--- src/rtl/alien_bomb_ctrl_if.sv ---
// Launch handshake between the alien formation and the bomb engine.
//   fire_req : formation requests a bomb launch
//   fire_x   : launch column (bomb left edge)
//   fire_y   : launch row (bomb top edge)
//   fire_ack : launch accepted this cycle (combinational, no latency)
// master = formation side, slave = bomb engine side.
interface alien_bomb_ctrl_if;
  logic       fire_req;
  logic [9:0] fire_x;
  logic [9:0] fire_y;
  logic       fire_ack;

  modport master (output fire_req, output fire_x, output fire_y, input fire_ack);
  modport slave  (input fire_req, input fire_x, input fire_y, output fire_ack);
endinterface

--- src/rtl/alien_bomb_ctrl.sv ---
// Alien bomb engine: owns NUM_BOMBS falling bomb slots, launches them on
// formation request, moves them once per frame, detects cannon hits and
// draws the bomb pixel.
//   clock, reset_n : clock and asynchronous active-low reset
//   vpos, hpos     : current scan row / column
//   vsync          : vertical sync; its rising edge is the frame tick
//   enable         : 1 = play, 0 = freeze (bombs hold, no launch)
//   clear          : retire all bombs and zero the launch cooldown
//   fire           : launch handshake (slave side)
//   cannon_x       : cannon left edge
//   cannon_hit     : one-cycle pulse after a tick in which any bomb hit
//   bombs_active   : number of active slots
//   bomb_gfx       : current pixel lies inside an active bomb
module alien_bomb_ctrl #(
  parameter int unsigned NUM_BOMBS     = 3,
  parameter int unsigned SCALING       = 4,
  parameter int unsigned BOMB_SPEED    = 3,
  parameter int unsigned LOWER_BORDER  = 479,
  parameter int unsigned CANNON_Y      = 470,
  parameter int unsigned CANNON_W      = 52,
  parameter int unsigned CANNON_H      = 32,
  parameter int unsigned FIRE_INTERVAL = 40
) (
  input  logic                 clock,
  input  logic                 reset_n,
  input  logic [9:0]           vpos,
  input  logic [9:0]           hpos,
  input  logic                 vsync,
  input  logic                 enable,
  input  logic                 clear,
  alien_bomb_ctrl_if.slave     fire,
  input  logic [9:0]           cannon_x,
  output logic                 cannon_hit,
  output logic [3:0]           bombs_active,
  output logic                 bomb_gfx
);

  localparam int unsigned IdxW = (NUM_BOMBS > 1) ? $clog2(NUM_BOMBS) : 1;
  localparam int unsigned CdW  = (FIRE_INTERVAL > 0) ? $clog2(FIRE_INTERVAL + 1) : 1;

  logic                 vsync_q;
  logic [NUM_BOMBS-1:0] active_q;
  logic [9:0]           x_q [NUM_BOMBS];
  logic [9:0]           y_q [NUM_BOMBS];
  logic [CdW-1:0]       cooldown_q;
  logic                 cannon_hit_q;

  logic                 tick;
  logic                 move;
  logic                 any_free;
  logic [IdxW-1:0]      free_idx;
  logic [10:0]          new_y [NUM_BOMBS];
  logic [NUM_BOMBS-1:0] hit;
  logic [NUM_BOMBS-1:0] exit_b;
  logic [NUM_BOMBS-1:0] gfx;

  // vsync_q resets to 1 so a vsync already high at reset release is not a tick.
  assign tick = vsync & ~vsync_q;
  assign move = tick & enable;

  // Scan downwards so the lowest-index free slot wins.
  always_comb begin
    any_free = 1'b0;
    free_idx = '0;
    for (int i = NUM_BOMBS - 1; i >= 0; i--) begin
      if (!active_q[i]) begin
        any_free = 1'b1;
        free_idx = IdxW'(i);
      end
    end
  end

  assign fire.fire_ack = fire.fire_req & enable & ~clear & ~tick &
                         (cooldown_q == '0) & any_free;

  // Next position and cannon overlap, all at 11 bits so nothing wraps.
  always_comb begin
    for (int i = 0; i < NUM_BOMBS; i++) begin
      new_y[i]  = {1'b0, y_q[i]} + 11'(BOMB_SPEED);
      hit[i]    = active_q[i] &
                  ({1'b0, x_q[i]} < ({1'b0, cannon_x} + 11'(CANNON_W))) &
                  (({1'b0, x_q[i]} + 11'(SCALING)) > {1'b0, cannon_x}) &
                  (new_y[i] < 11'(CANNON_Y + CANNON_H)) &
                  ((new_y[i] + 11'(3 * SCALING)) > 11'(CANNON_Y));
      exit_b[i] = new_y[i] > 11'(LOWER_BORDER);
      gfx[i]    = active_q[i] &
                  ({1'b0, hpos} >= {1'b0, x_q[i]}) &
                  ({1'b0, hpos} < ({1'b0, x_q[i]} + 11'(SCALING))) &
                  ({1'b0, vpos} >= {1'b0, y_q[i]}) &
                  ({1'b0, vpos} < ({1'b0, y_q[i]} + 11'(3 * SCALING)));
    end
  end

  always_comb begin
    bombs_active = '0;
    for (int i = 0; i < NUM_BOMBS; i++) begin
      bombs_active = bombs_active + 4'(active_q[i]);
    end
  end

  assign bomb_gfx   = |gfx;
  assign cannon_hit = cannon_hit_q;

  // Launches never coincide with movement because fire_ack excludes tick.
  always_ff @(posedge clock or negedge reset_n) begin
    if (!reset_n) begin
      vsync_q      <= 1'b1;
      active_q     <= '0;
      cooldown_q   <= '0;
      cannon_hit_q <= 1'b0;
      for (int i = 0; i < NUM_BOMBS; i++) begin
        x_q[i] <= '0;
        y_q[i] <= '0;
      end
    end else begin
      vsync_q      <= vsync;
      cannon_hit_q <= 1'b0;
      if (clear) begin
        active_q   <= '0;
        cooldown_q <= '0;
      end else if (move) begin
        cannon_hit_q <= |hit;
        for (int i = 0; i < NUM_BOMBS; i++) begin
          if (active_q[i]) begin
            if (hit[i] || exit_b[i]) begin
              active_q[i] <= 1'b0;
            end else begin
              y_q[i] <= new_y[i][9:0];
            end
          end
        end
        if (cooldown_q != '0) begin
          cooldown_q <= cooldown_q - CdW'(1);
        end
      end else if (fire.fire_ack) begin
        active_q[free_idx] <= 1'b1;
        x_q[free_idx]      <= fire.fire_x;
        y_q[free_idx]      <= fire.fire_y;
        cooldown_q         <= CdW'(FIRE_INTERVAL);
      end
    end
  end

endmodule

--- src/flat_wrapper.sv ---
// flat-port wrapper written by rule: the top's interface ports become plain ports
module alien_bomb_ctrl_flat 
#(
  parameter int unsigned NUM_BOMBS     = 3,
  parameter int unsigned SCALING       = 4,
  parameter int unsigned BOMB_SPEED    = 3,
  parameter int unsigned LOWER_BORDER  = 479,
  parameter int unsigned CANNON_Y      = 470,
  parameter int unsigned CANNON_W      = 52,
  parameter int unsigned CANNON_H      = 32,
  parameter int unsigned FIRE_INTERVAL = 40
)
  (clock, reset_n, vpos, hpos, vsync, enable, clear, cannon_x, cannon_hit, bombs_active, bomb_gfx, fire_fire_req, fire_fire_x, fire_fire_y, fire_fire_ack);
  alien_bomb_ctrl_if fire_i ();
  input  logic clock;
  input  logic reset_n;
  input  logic [9:0] vpos;
  input  logic [9:0] hpos;
  input  logic vsync;
  input  logic enable;
  input  logic clear;
  input  logic [9:0] cannon_x;
  output logic cannon_hit;
  output logic [3:0] bombs_active;
  output logic bomb_gfx;
  input wire logic [$bits(fire_i.fire_req)-1:0] fire_fire_req;
  input wire logic [$bits(fire_i.fire_x)-1:0] fire_fire_x;
  input wire logic [$bits(fire_i.fire_y)-1:0] fire_fire_y;
  output wire logic [$bits(fire_i.fire_ack)-1:0] fire_fire_ack;
  assign fire_i.fire_req = fire_fire_req;
  assign fire_i.fire_x = fire_fire_x;
  assign fire_i.fire_y = fire_fire_y;
  assign fire_fire_ack = fire_i.fire_ack;
  alien_bomb_ctrl #(.NUM_BOMBS(NUM_BOMBS), .SCALING(SCALING), .BOMB_SPEED(BOMB_SPEED), .LOWER_BORDER(LOWER_BORDER), .CANNON_Y(CANNON_Y), .CANNON_W(CANNON_W), .CANNON_H(CANNON_H), .FIRE_INTERVAL(FIRE_INTERVAL)) u_core (.clock(clock), .reset_n(reset_n), .vpos(vpos), .hpos(hpos), .vsync(vsync), .enable(enable), .clear(clear), .fire(fire_i), .cannon_x(cannon_x), .cannon_hit(cannon_hit), .bombs_active(bombs_active), .bomb_gfx(bomb_gfx));
endmodule
--- config.mk ---
export PLATFORM = asap7
export DESIGN_NAME = alien_bomb_ctrl_flat
export DESIGN_NICKNAME = d
export VERILOG_FILES = /design/src/rtl/alien_bomb_ctrl_if.sv /design/src/rtl/alien_bomb_ctrl.sv /design/src/flat_wrapper.sv
export SDC_FILE = /design/constraint.sdc
export NUM_CORES = 1
export LEC_CHECK = 0
export BUFFER_PORTS_ARGS = -buffer_cell BUFx2_ASAP7_75t_R
export CORE_ASPECT_RATIO = 1.2
export CORE_MARGIN = 1
export CORE_UTILIZATION = 45
export CORNER = TC
export CTS_BUF_LIST = BUFx8_ASAP7_75t_R
export DETAILED_ROUTE_END_ITERATION = 6
export SLEW_MARGIN = 5
export SYNTH_ARGS = -nofsm -noshare
export SYNTH_HDL_FRONTEND = slang
export SYNTH_SLANG_ARGS = --single-unit
--- constraint.sdc ---
# times in ps, capacitances in fF
create_clock -name clock -period 550 [get_ports clock]
set_input_delay 110 -clock clock [delete_from_list [all_inputs] [get_ports clock]]
set_output_delay 110 -clock clock [all_outputs]
set_load 10 [all_outputs]
==> summary by stage, run 1 <==
Clock tree
The buffer type at the clock tree root is BUFx8_ASAP7_75t_R. The register clock-pin slew on the reported worst setup and hold paths is ~18 ps. The H-tree generated during clock tree synthesis spans 3 levels. The later pin in the worst-skew pair is clocked with a latency of approximately 57 ps. The CTS sink count is 71.

The CTS tree is done. The CTS buffer count is 9. The buffer depth of the longest clock path is 2.

Floorplanning
The placeable core region is roughly 260 um2. From left edge to right edge, the die measures about 17 um. The area of the die is 336 um2. The number of placement rows is 65. The vertical extent of the die is between 15 and 20 um. The initial utilization of the core area, before any placement, comes to 0.460.

For this design the top-level I/O count stands at between 60 and 70.

Timing
The final critical delay including setup and external delays is between 500 and 600 ps. The hold violation total from the final report is 0. Across the routed clock network, the largest skew measured is 4.10 ps. Setup slack on the critical path of the routed design comes to -17.2 ps. The highest clock rate is approximately 1800 MHz. At the pin with the least slew margin, the transition time is between 150 and 200 ps. The total of endpoints with negative setup slack in the final report is 1. The final period utilization is 1.03.

The number of pins exceeding their max-slew limit in the final report came to 0. Hold is met by 57.7 ps. The max-slew headroom at the worst pin is 0.435.

Setup repair after global routing could not meet its margin everywhere. After routing, the total negative slack on setup checks comes to -17.2 ps.

Placement
The routability-driven placement congestion ratio is 0.595. The detailed-placement wirelength estimate is ~2.5 mm. The cell count after placement is between 1000 and 1500. Summing all placed instances gives a cell area of 131 um2. The count of buffers added on input and output ports is 60. OpenSTA, run right after detailed placement, puts the worst setup slack at -31.5 ps.

Run status
The checks that failed: negative setup slack. The run finished, with violations left.

Critical path
The length in cells of the worst reg-to-reg path is 10. The category of the worst setup path launch point is a flop. The startpoint of the worst register-to-register path is u_core.x_q[3]$_DFFE_PN0P_. For the worst setup path, the data required time is approximately 440 ps. STA classifies the critical path endpoint as an output pin.

The launch point of the worst path is u_core.y_q[22]$_DFFE_PN0P_. The highest net fanout along the worst path is 12. By startpoint and endpoint, the worst setup path is classified as reg -> out. The setup slack of the worst register-to-register path is approximately 40 ps.

The arrival time of the worst setup path is roughly 460 ps. The endpoint of the worst-slack reg-to-reg timing path is u_core.y_q[1]$_DFFE_PN0P_. The destination of the critical timing path is bomb_gfx.

Layout
The net count of the finished layout is between 1000 and 1500. Counting the fill cells in the layout gives between 1500 and 2000. In the layout the commonest cells are AO21x1_ASAP7_75t_R, OA21x2_ASAP7_75t_R, INVx1_ASAP7_75t_R. The count of cells in the finished layout, fillers not included, comes to about 1300. The library cell used most frequently in the layout, excluding fill and tap cells, is AO21x1_ASAP7_75t_R. The layout overhead on the synthesized area is 11.7%. The share of post-route cells with drive strength above 1 is 0.401. Once layout is complete, the utilization of the core stands at 0.514. The area of all placed cells without fillers is approximately 130 um2. The number of antenna diodes in the final layout is 0.

GRT
Entering global routing, the biggest net connects 38 pins. The via count of the first global-routing pass is 9119. The first global-routing pass estimated just under 5 mm of wire. For this run, the total global-route usage over all layers was measured as 0.118. The leftover overflow at the end of global routing is 0.

Logic synthesis
After synthesis the cells add up to 120 um2. Counting every instance in the synthesized netlist gives 1007. The post-synthesis cell type count is 42. After synthesis, the share of flip-flops with an asynchronous set or reset is 1.00. For this run, the leading register cell type out of synthesis is DFFASRHQNx1_ASAP7_75t_R. The synthesis warning total is 1.

Dividing the synthesized area by the synthesized cell count gives 0.119 um2. Of the synthesized area, sequential elements account for 0.224. The number of flip-flops and latches in the synthesized netlist is between 70 and 80.

Drt
After detailed routing, the number of vias per cell comes to 8.17. The length of routed wiring on M2 is 1.14 mm. Wire segments on M4 add up to between 200 and 300 um in the final route.

The via total after detailed routing is roughly 10000. The average routed wire per standard cell is 2.58 um. Wires add up to about 3.3 mm. The number of DRC violations after detailed routing is 0.

The pre-antenna-repair detailed-routing pass consisted of 4 iterations. In this run, the number of DRC markers left after iteration 0 of detailed routing was between 200 and 300. Wire segments on M3 add up to approximately 1.8 mm in the final route. The detail route stage leaves a number of antenna-violating nets equal to 0.

Pwr
The overall power consumption is 0.956 mW. The maximum vdd drop is roughly 2400 uV. For this design the static power due to leakage is approximately 110 nW. For this design the ratio of total power to cell area is around 7100 nW/um2.

Flow run
The max-capacitance violation count is 0.

Worst hold path
The path class of the tightest hold or removal check is in -> reg.
kinds of logic after synthesis:
logic type	Yosys count	share of synthesized area
other	2	0.000730
AND/OR/NAND/NOR	284	0.212
flip-flops	71	0.224
buffers and inverters	170	0.0848
XOR/XNOR	38	0.0510
adder cells (fa/ha/maj)	42	0.0466
AO/OA/AOI/OAI	400	0.380
report_power, final:
group / total (mW) / internal (mW) / leakage (nW) / switching (mW)
Sequential: 0.253 / 0.182 / 12.0 / 0.0714
Clock: 0.129 / 0.0615 / 2.80 / 0.0677
Combinational: 0.574 / 0.319 / 91.2 / 0.255
worst min-delay path by stage:
stage                                           startpoint                          endpoint  slack [ps]  cells after the start
after global routing                                 vsync          u_core.vsync_q$_DFF_PN1_          54                      1
after global placement    u_core.cooldown_q[2]$_DFFE_PN0P_  u_core.cooldown_q[2]$_DFFE_PN0P_          73                      2
after CTS                                            vsync          u_core.vsync_q$_DFF_PN1_          54                      1
final                                                vsync          u_core.vsync_q$_DFF_PN1_          58                      1
after floorplan                  u_core.y_q[8]$_DFFE_PN0P_         u_core.y_q[8]$_DFFE_PN0P_          70                      1
after detailed placement  u_core.cooldown_q[2]$_DFFE_PN0P_  u_core.cooldown_q[2]$_DFFE_PN0P_          73                      2
registers in the layout, summed over array words and instances, names as in the netlist:
name	cells
u_core.cooldown_q	6
u_core.x_q	30
u_core.vsync_q	1
u_core.y_q	30
u_core.cannon_hit	1
u_core.active_q	3
repair_timing:
| item | CTS | global route |
|---|---|---|
| endpoints found under the hold margin | 0 | 0 |
| setup buffers | 5 | 1 |
| hold buffers | 0 | 0 |
| pin swaps | 7 | 4 |
| resized for setup | 4 | 0 |
| endpoints found under the setup margin | 1 | 1 |
cell usage after synthesis (all sizes together), types with 7 or more instances:
| library cell | number | share of area |
|---|---|---|
| XNOR2 | 25 | 0.034 |
| NOR2 | 39 | 0.028 |
| OA211 | 30 | 0.029 |
| OA21 | 84 | 0.072 |
| NAND2 | 48 | 0.035 |
| BUF | 90 | 0.056 |
| AO221 | 29 | 0.035 |
| OR3 | 39 | 0.028 |
| AND4 | 7 | 0.0060 |
| AND2 | 38 | 0.028 |
| AO32 | 30 | 0.029 |
| OA22 | 10 | 0.012 |
| OA222 | 10 | 0.015 |
| OR4 | 13 | 0.011 |
| OAI21 | 19 | 0.018 |
| XOR2 | 13 | 0.017 |
| AO21 | 119 | 0.087 |
| MAJ | 41 | 0.045 |
| DFFASRHQN | 71 | 0.22 |
| AND3 | 44 | 0.032 |
| AO22 | 39 | 0.043 |
| INV | 80 | 0.029 |
| OR2 | 46 | 0.034 |
per-layer routing:
metal | vias up | part of all wire | global-route usage
M3 | 555 | 0.55 | 0.271
M7 | - | 0 | 0
M2 | 5886 | 0.35 | 0.244
M1 | 3888 | - | -
M4 | 55 | 0.083 | 0.0260
M5 | 0 | 0.024 | 0.0246
M6 | 0 | 0 | 0
final cells by class:
class / instances / area, um2 / area share
Inverter: 80 / 3.50 / 0.0261
Sequential cell: 71 / 26.9 / 0.201
Multi-Input combinational cell: 764 / 82.7 / 0.617
Timing Repair Buffer: 137 / 11.5 / 0.0858
Tap cell: 130 / 3.79 / 0.0283
Clock buffer: 9 / 1.57 / 0.0118
Clock inverter: 7 / 0.787 / 0.00588
Tie cell: 73 / 3.19 / 0.0238
worst max-delay path, cell delays in order, from the launching register on:
cell and delay, ps:
DFFASRHQNx1_ASAP7_75t_R 98, INVx1_ASAP7_75t_R 36, OR4x1_ASAP7_75t_R 40, AO33x2_ASAP7_75t_R 40, OA211x2_ASAP7_75t_R 38, OA222x2_ASAP7_75t_R 34
OAI22x1_ASAP7_75t_R 16, AND5x1_ASAP7_75t_R 42, AO222x2_ASAP7_75t_R 31, BUFx6f_ASAP7_75t_R 24
(Power assumes the default switching activity.)
==> inputs of run 2 (changes only) <==
--- a/config.mk
+++ b/config.mk
@@ -7,10 +7,10 @@
 export LEC_CHECK = 0
 export BUFFER_PORTS_ARGS = -buffer_cell BUFx2_ASAP7_75t_R
 export CORE_ASPECT_RATIO = 1.2
-export CORE_MARGIN = 1
+export CORE_MARGIN = 1.5
 export CORE_UTILIZATION = 45
 export CORNER = TC
-export CTS_BUF_LIST = BUFx8_ASAP7_75t_R
+export CTS_BUF_LIST = BUFx16f_ASAP7_75t_R
 export DETAILED_ROUTE_END_ITERATION = 6
 export SLEW_MARGIN = 5
 export SYNTH_ARGS = -nofsm -noshare
==> constraint.sdc (replaced) <==
# times in ps, capacitances in fF
create_clock -name clock -period 657 [get_ports clock]
set_input_delay 131.4 -clock clock [delete_from_list [all_inputs] [get_ports clock]]
set_output_delay 131.4 -clock clock [all_outputs]
set_load 10 [all_outputs]
==> summary by stage, run 2 (synthesized netlist as in run 1, its figures left out) <==
Floorplanning
The number of placement rows was 65 (unchanged). The top-level I/O count is 63 (unchanged). The area of the die was 374 um2 (was 336 um2). The placeable core region came to 261 um2 (unchanged).

The initial cell density of the core is 0.460 (unchanged). The vertical extent of the die is 20.9 um (was 19.9 um). The overall die width was 17.9 um (was 16.9 um).

Timing
The routed design could run at a clock period as short as 636 ps. The slack of the critical path is 20.6 ps (was -17.2 ps). The sum of negative setup slack was 0 ps (was -17.2 ps).

Setup repair after global routing missed its margin: no (was yes). The minimum hold slack is 75.5 ps (was 57.7 ps). The number of pins exceeding their max-slew limit in the final report is 0 (unchanged). The total of endpoints with negative setup slack in the final report is 0 (was 1). Static timing analysis puts the maximum clock frequency at ~1600 MHz. The final period utilization is 0.969. The clock tree skew after final layout came to 4.02 ps (was 4.10 ps). The pin slew with the least headroom to its limit came to 181 ps (about the same). The hold violation total from the final report is 0 (unchanged). The max-slew headroom at the worst pin is 0.434 (was 0.435).

Placement
The cell count after placement is 1194 (was 1249). The quantity of I/O buffers inserted on ports is 60 (unchanged). The detailed-placement wirelength estimate was 2.41 mm (was 2.53 mm).

The routability-driven placement congestion ratio is 0.587 (was 0.595). The worst slack after detailed placement was 24.7 ps (was -31.5 ps). The post-placement cell area came to 126 um2 (was 131 um2).

Pwr
The power per standard cell area is 6350 nW/um2 (was 7140 nW/um2). The maximum vdd drop is 2230 uV (was 2380 uV). The cell leakage power is 99.2 nW (was 106 nW).

Clock tree
The buffer type at the clock tree root is BUFx16f_ASAP7_75t_R (was BUFx8_ASAP7_75t_R). The insertion delay to the later sink of the worst-skew pair came to 49 ps (was 57 ps). The post-CTS repair timing setup buffer count is 0 (was 5). The register clock-pin slew on the reported worst setup and hold paths was 11 ps (was 18 ps). The CTS tree is done (unchanged). The CTS sink count is 71 (unchanged).

The CTS buffer count came to 9 (unchanged). The number of hold buffers added after cts is 0 (unchanged). The buffer depth of the longest clock path is 2 (unchanged). The number of cells upsized or downsized after cts is 0 (was 4).

The count of H-tree levels built during CTS is 3 (unchanged).

Layout
The sequential cell area in the final layout is 26.9 um2 (unchanged). The number of inserted diodes was 0 (unchanged). The area of all placed cells without fillers is 129 um2 (was 134 um2). The share of post-route cells with drive strength above 1 came to 0.369 (was 0.401). The final net count is 1132 (was 1193). Registers with the highest flip-flop counts: u_core.x_q x30, u_core.y_q x30, u_core.cooldown_q x6 (unchanged). The number of non-filler instances in the completed layout is 1210 (was 1271). The layout overhead on the synthesized area is 7.90% (was 11.7%). The number of filler instances in the final layout is 1503 (was 1528). Commonest cells after routing, fill and taps aside: AO21x1_ASAP7_75t_R, OA21x2_ASAP7_75t_R, INVx1_ASAP7_75t_R (unchanged). The commonest non-fill, non-tap cell in the layout was AO21x1_ASAP7_75t_R (unchanged). The area of combinational cells with multiple inputs came to 82.7 um2 (unchanged).

GRT
The global router's overall resource usage is 0.101 (was 0.118). The pin count of the biggest net entering global routing came to 39 (was 38). The leftover overflow at the end of global routing came to 0 (unchanged). The via count of the first global-routing pass is 8834 (was 9119). The wire length of the first global-routing pass came to 4.85 mm (was 4.97 mm).

Critical path
The highest net fanout along the worst path was 5 (was 12). The category of the worst setup path launch point is an input pin (was flop). The arrival time of the worst setup path came to 505 ps (was 457 ps).

The kind of critical path is in -> out (was reg -> out). The data required time at the worst endpoint is 526 ps (was 440 ps). The type of element capturing the critical path is an output pin (unchanged).

Drt
The violation count after the first detailed-routing iteration is 298 (was 279). The via density per instance is 8.32 (was 8.17). The number of detailed-routing iterations run before antenna repair was 4 (unchanged). The total M3 wirelength after detailed routing is 1.70 mm (was 1.79 mm). The length of routed wiring on M2 was 1.20 mm (was 1.14 mm). The number of nets with antenna violations after detailed routing is 0 (unchanged). The length of routed M4 wiring is 213 um (was 271 um). The routed wire length is 3.21 mm (was 3.28 mm).

The average routed wire per standard cell came to 2.65 um (was 2.58 um). The number of DRC violations after detailed routing is 0 (unchanged). The via total after detailed routing is 10071 (was 10384).

Worst hold path
The worst hold path class is reg -> reg (was in -> reg).

Run status
Result of the run: completed (was finished, violations left).

Flow run
The max-capacitance violation count is 0 (unchanged).
==> run 2: cell types whose count changed in the layout (fill, tap and decap cells not counted), sizes merged <==
| cell | before | now |
|---|---|---|
| BUF | 146 | 85 |
| CKINVDC | 1 | 0 |
| INV | 86 | 87 |
==> run 2: final timing paths <==
path                                                  startpoint                                to  slack [ps]  cells after the start
worst min register to register  u_core.cooldown_q[2]$_DFFE_PN0P_  u_core.cooldown_q[2]$_DFFE_PN0P_          75                      2
max in group asynchronous                                reset_n          u_core.vsync_q$_DFF_PN1_         391                      2
worst max register to register         u_core.x_q[3]$_DFFE_PN0P_         u_core.y_q[1]$_DFFE_PN0P_         100                     10
worst min-delay path            u_core.cooldown_q[2]$_DFFE_PN0P_  u_core.cooldown_q[2]$_DFFE_PN0P_          75                      2
min in group asynchronous                                reset_n        u_core.y_q[11]$_DFFE_PN0P_         108                      1
worst max-delay path                                     vpos[1]                          bomb_gfx          21                     12
==> run 2: area by class of cell <==
type / instances / area share
multi-input cells: 764 / 0.639
inverters: 80 / 0.0270
clock inverters: 7 / 0.00451
repair buffers: 76 / 0.0446
tie cells: 73 / 0.0247
flip-flops and latches: 71 / 0.208
clock buffers: 9 / 0.0223
well taps: 130 / 0.0293
==> run 2: per-layer routing <==
layer  track usage  share of wire  up-vias
M5          0.0243          0.028        0
M6               0              0        0
M2           0.216           0.37     5769
M4          0.0212          0.066       50
M7               0              0        -
M1               -              -     3765
M3           0.225           0.53      487
==> run 2: where the power goes <==
part / leakage, nW / internal [mW] / total (mW) / switching, mW
registers: 12.0 / 0.153 / 0.235 / 0.0819
clock network: 5.27 / 0.0987 / 0.165 / 0.0659
logic: 82.0 / 0.238 / 0.422 / 0.183
==> run 2: worst max-delay path, stage by stage <==
cell and delay [ps]:
BUFx2_ASAP7_75t_R 23, OA22x2_ASAP7_75t_R 29, AO21x1_ASAP7_75t_R 29, OA211x2_ASAP7_75t_R 34, OR4x1_ASAP7_75t_R 38, AO21x1_ASAP7_75t_R 34
OA22x2_ASAP7_75t_R 31, AO221x1_ASAP7_75t_R 34, NAND3x1_ASAP7_75t_R 20, AND3x1_ASAP7_75t_R 32, AO222x2_ASAP7_75t_R 27, BUFx2_ASAP7_75t_R 37
==> run 2: through the flow <==
step,util,total power [mW]
4_1_cts,0.496,0.820
5_1_grt,0.496,0.849
3_3_place_gp,0.483,0.653
2_1_floorplan,-,0.614
6_report,0.496,0.821
3_5_place_dp,0.483,0.654
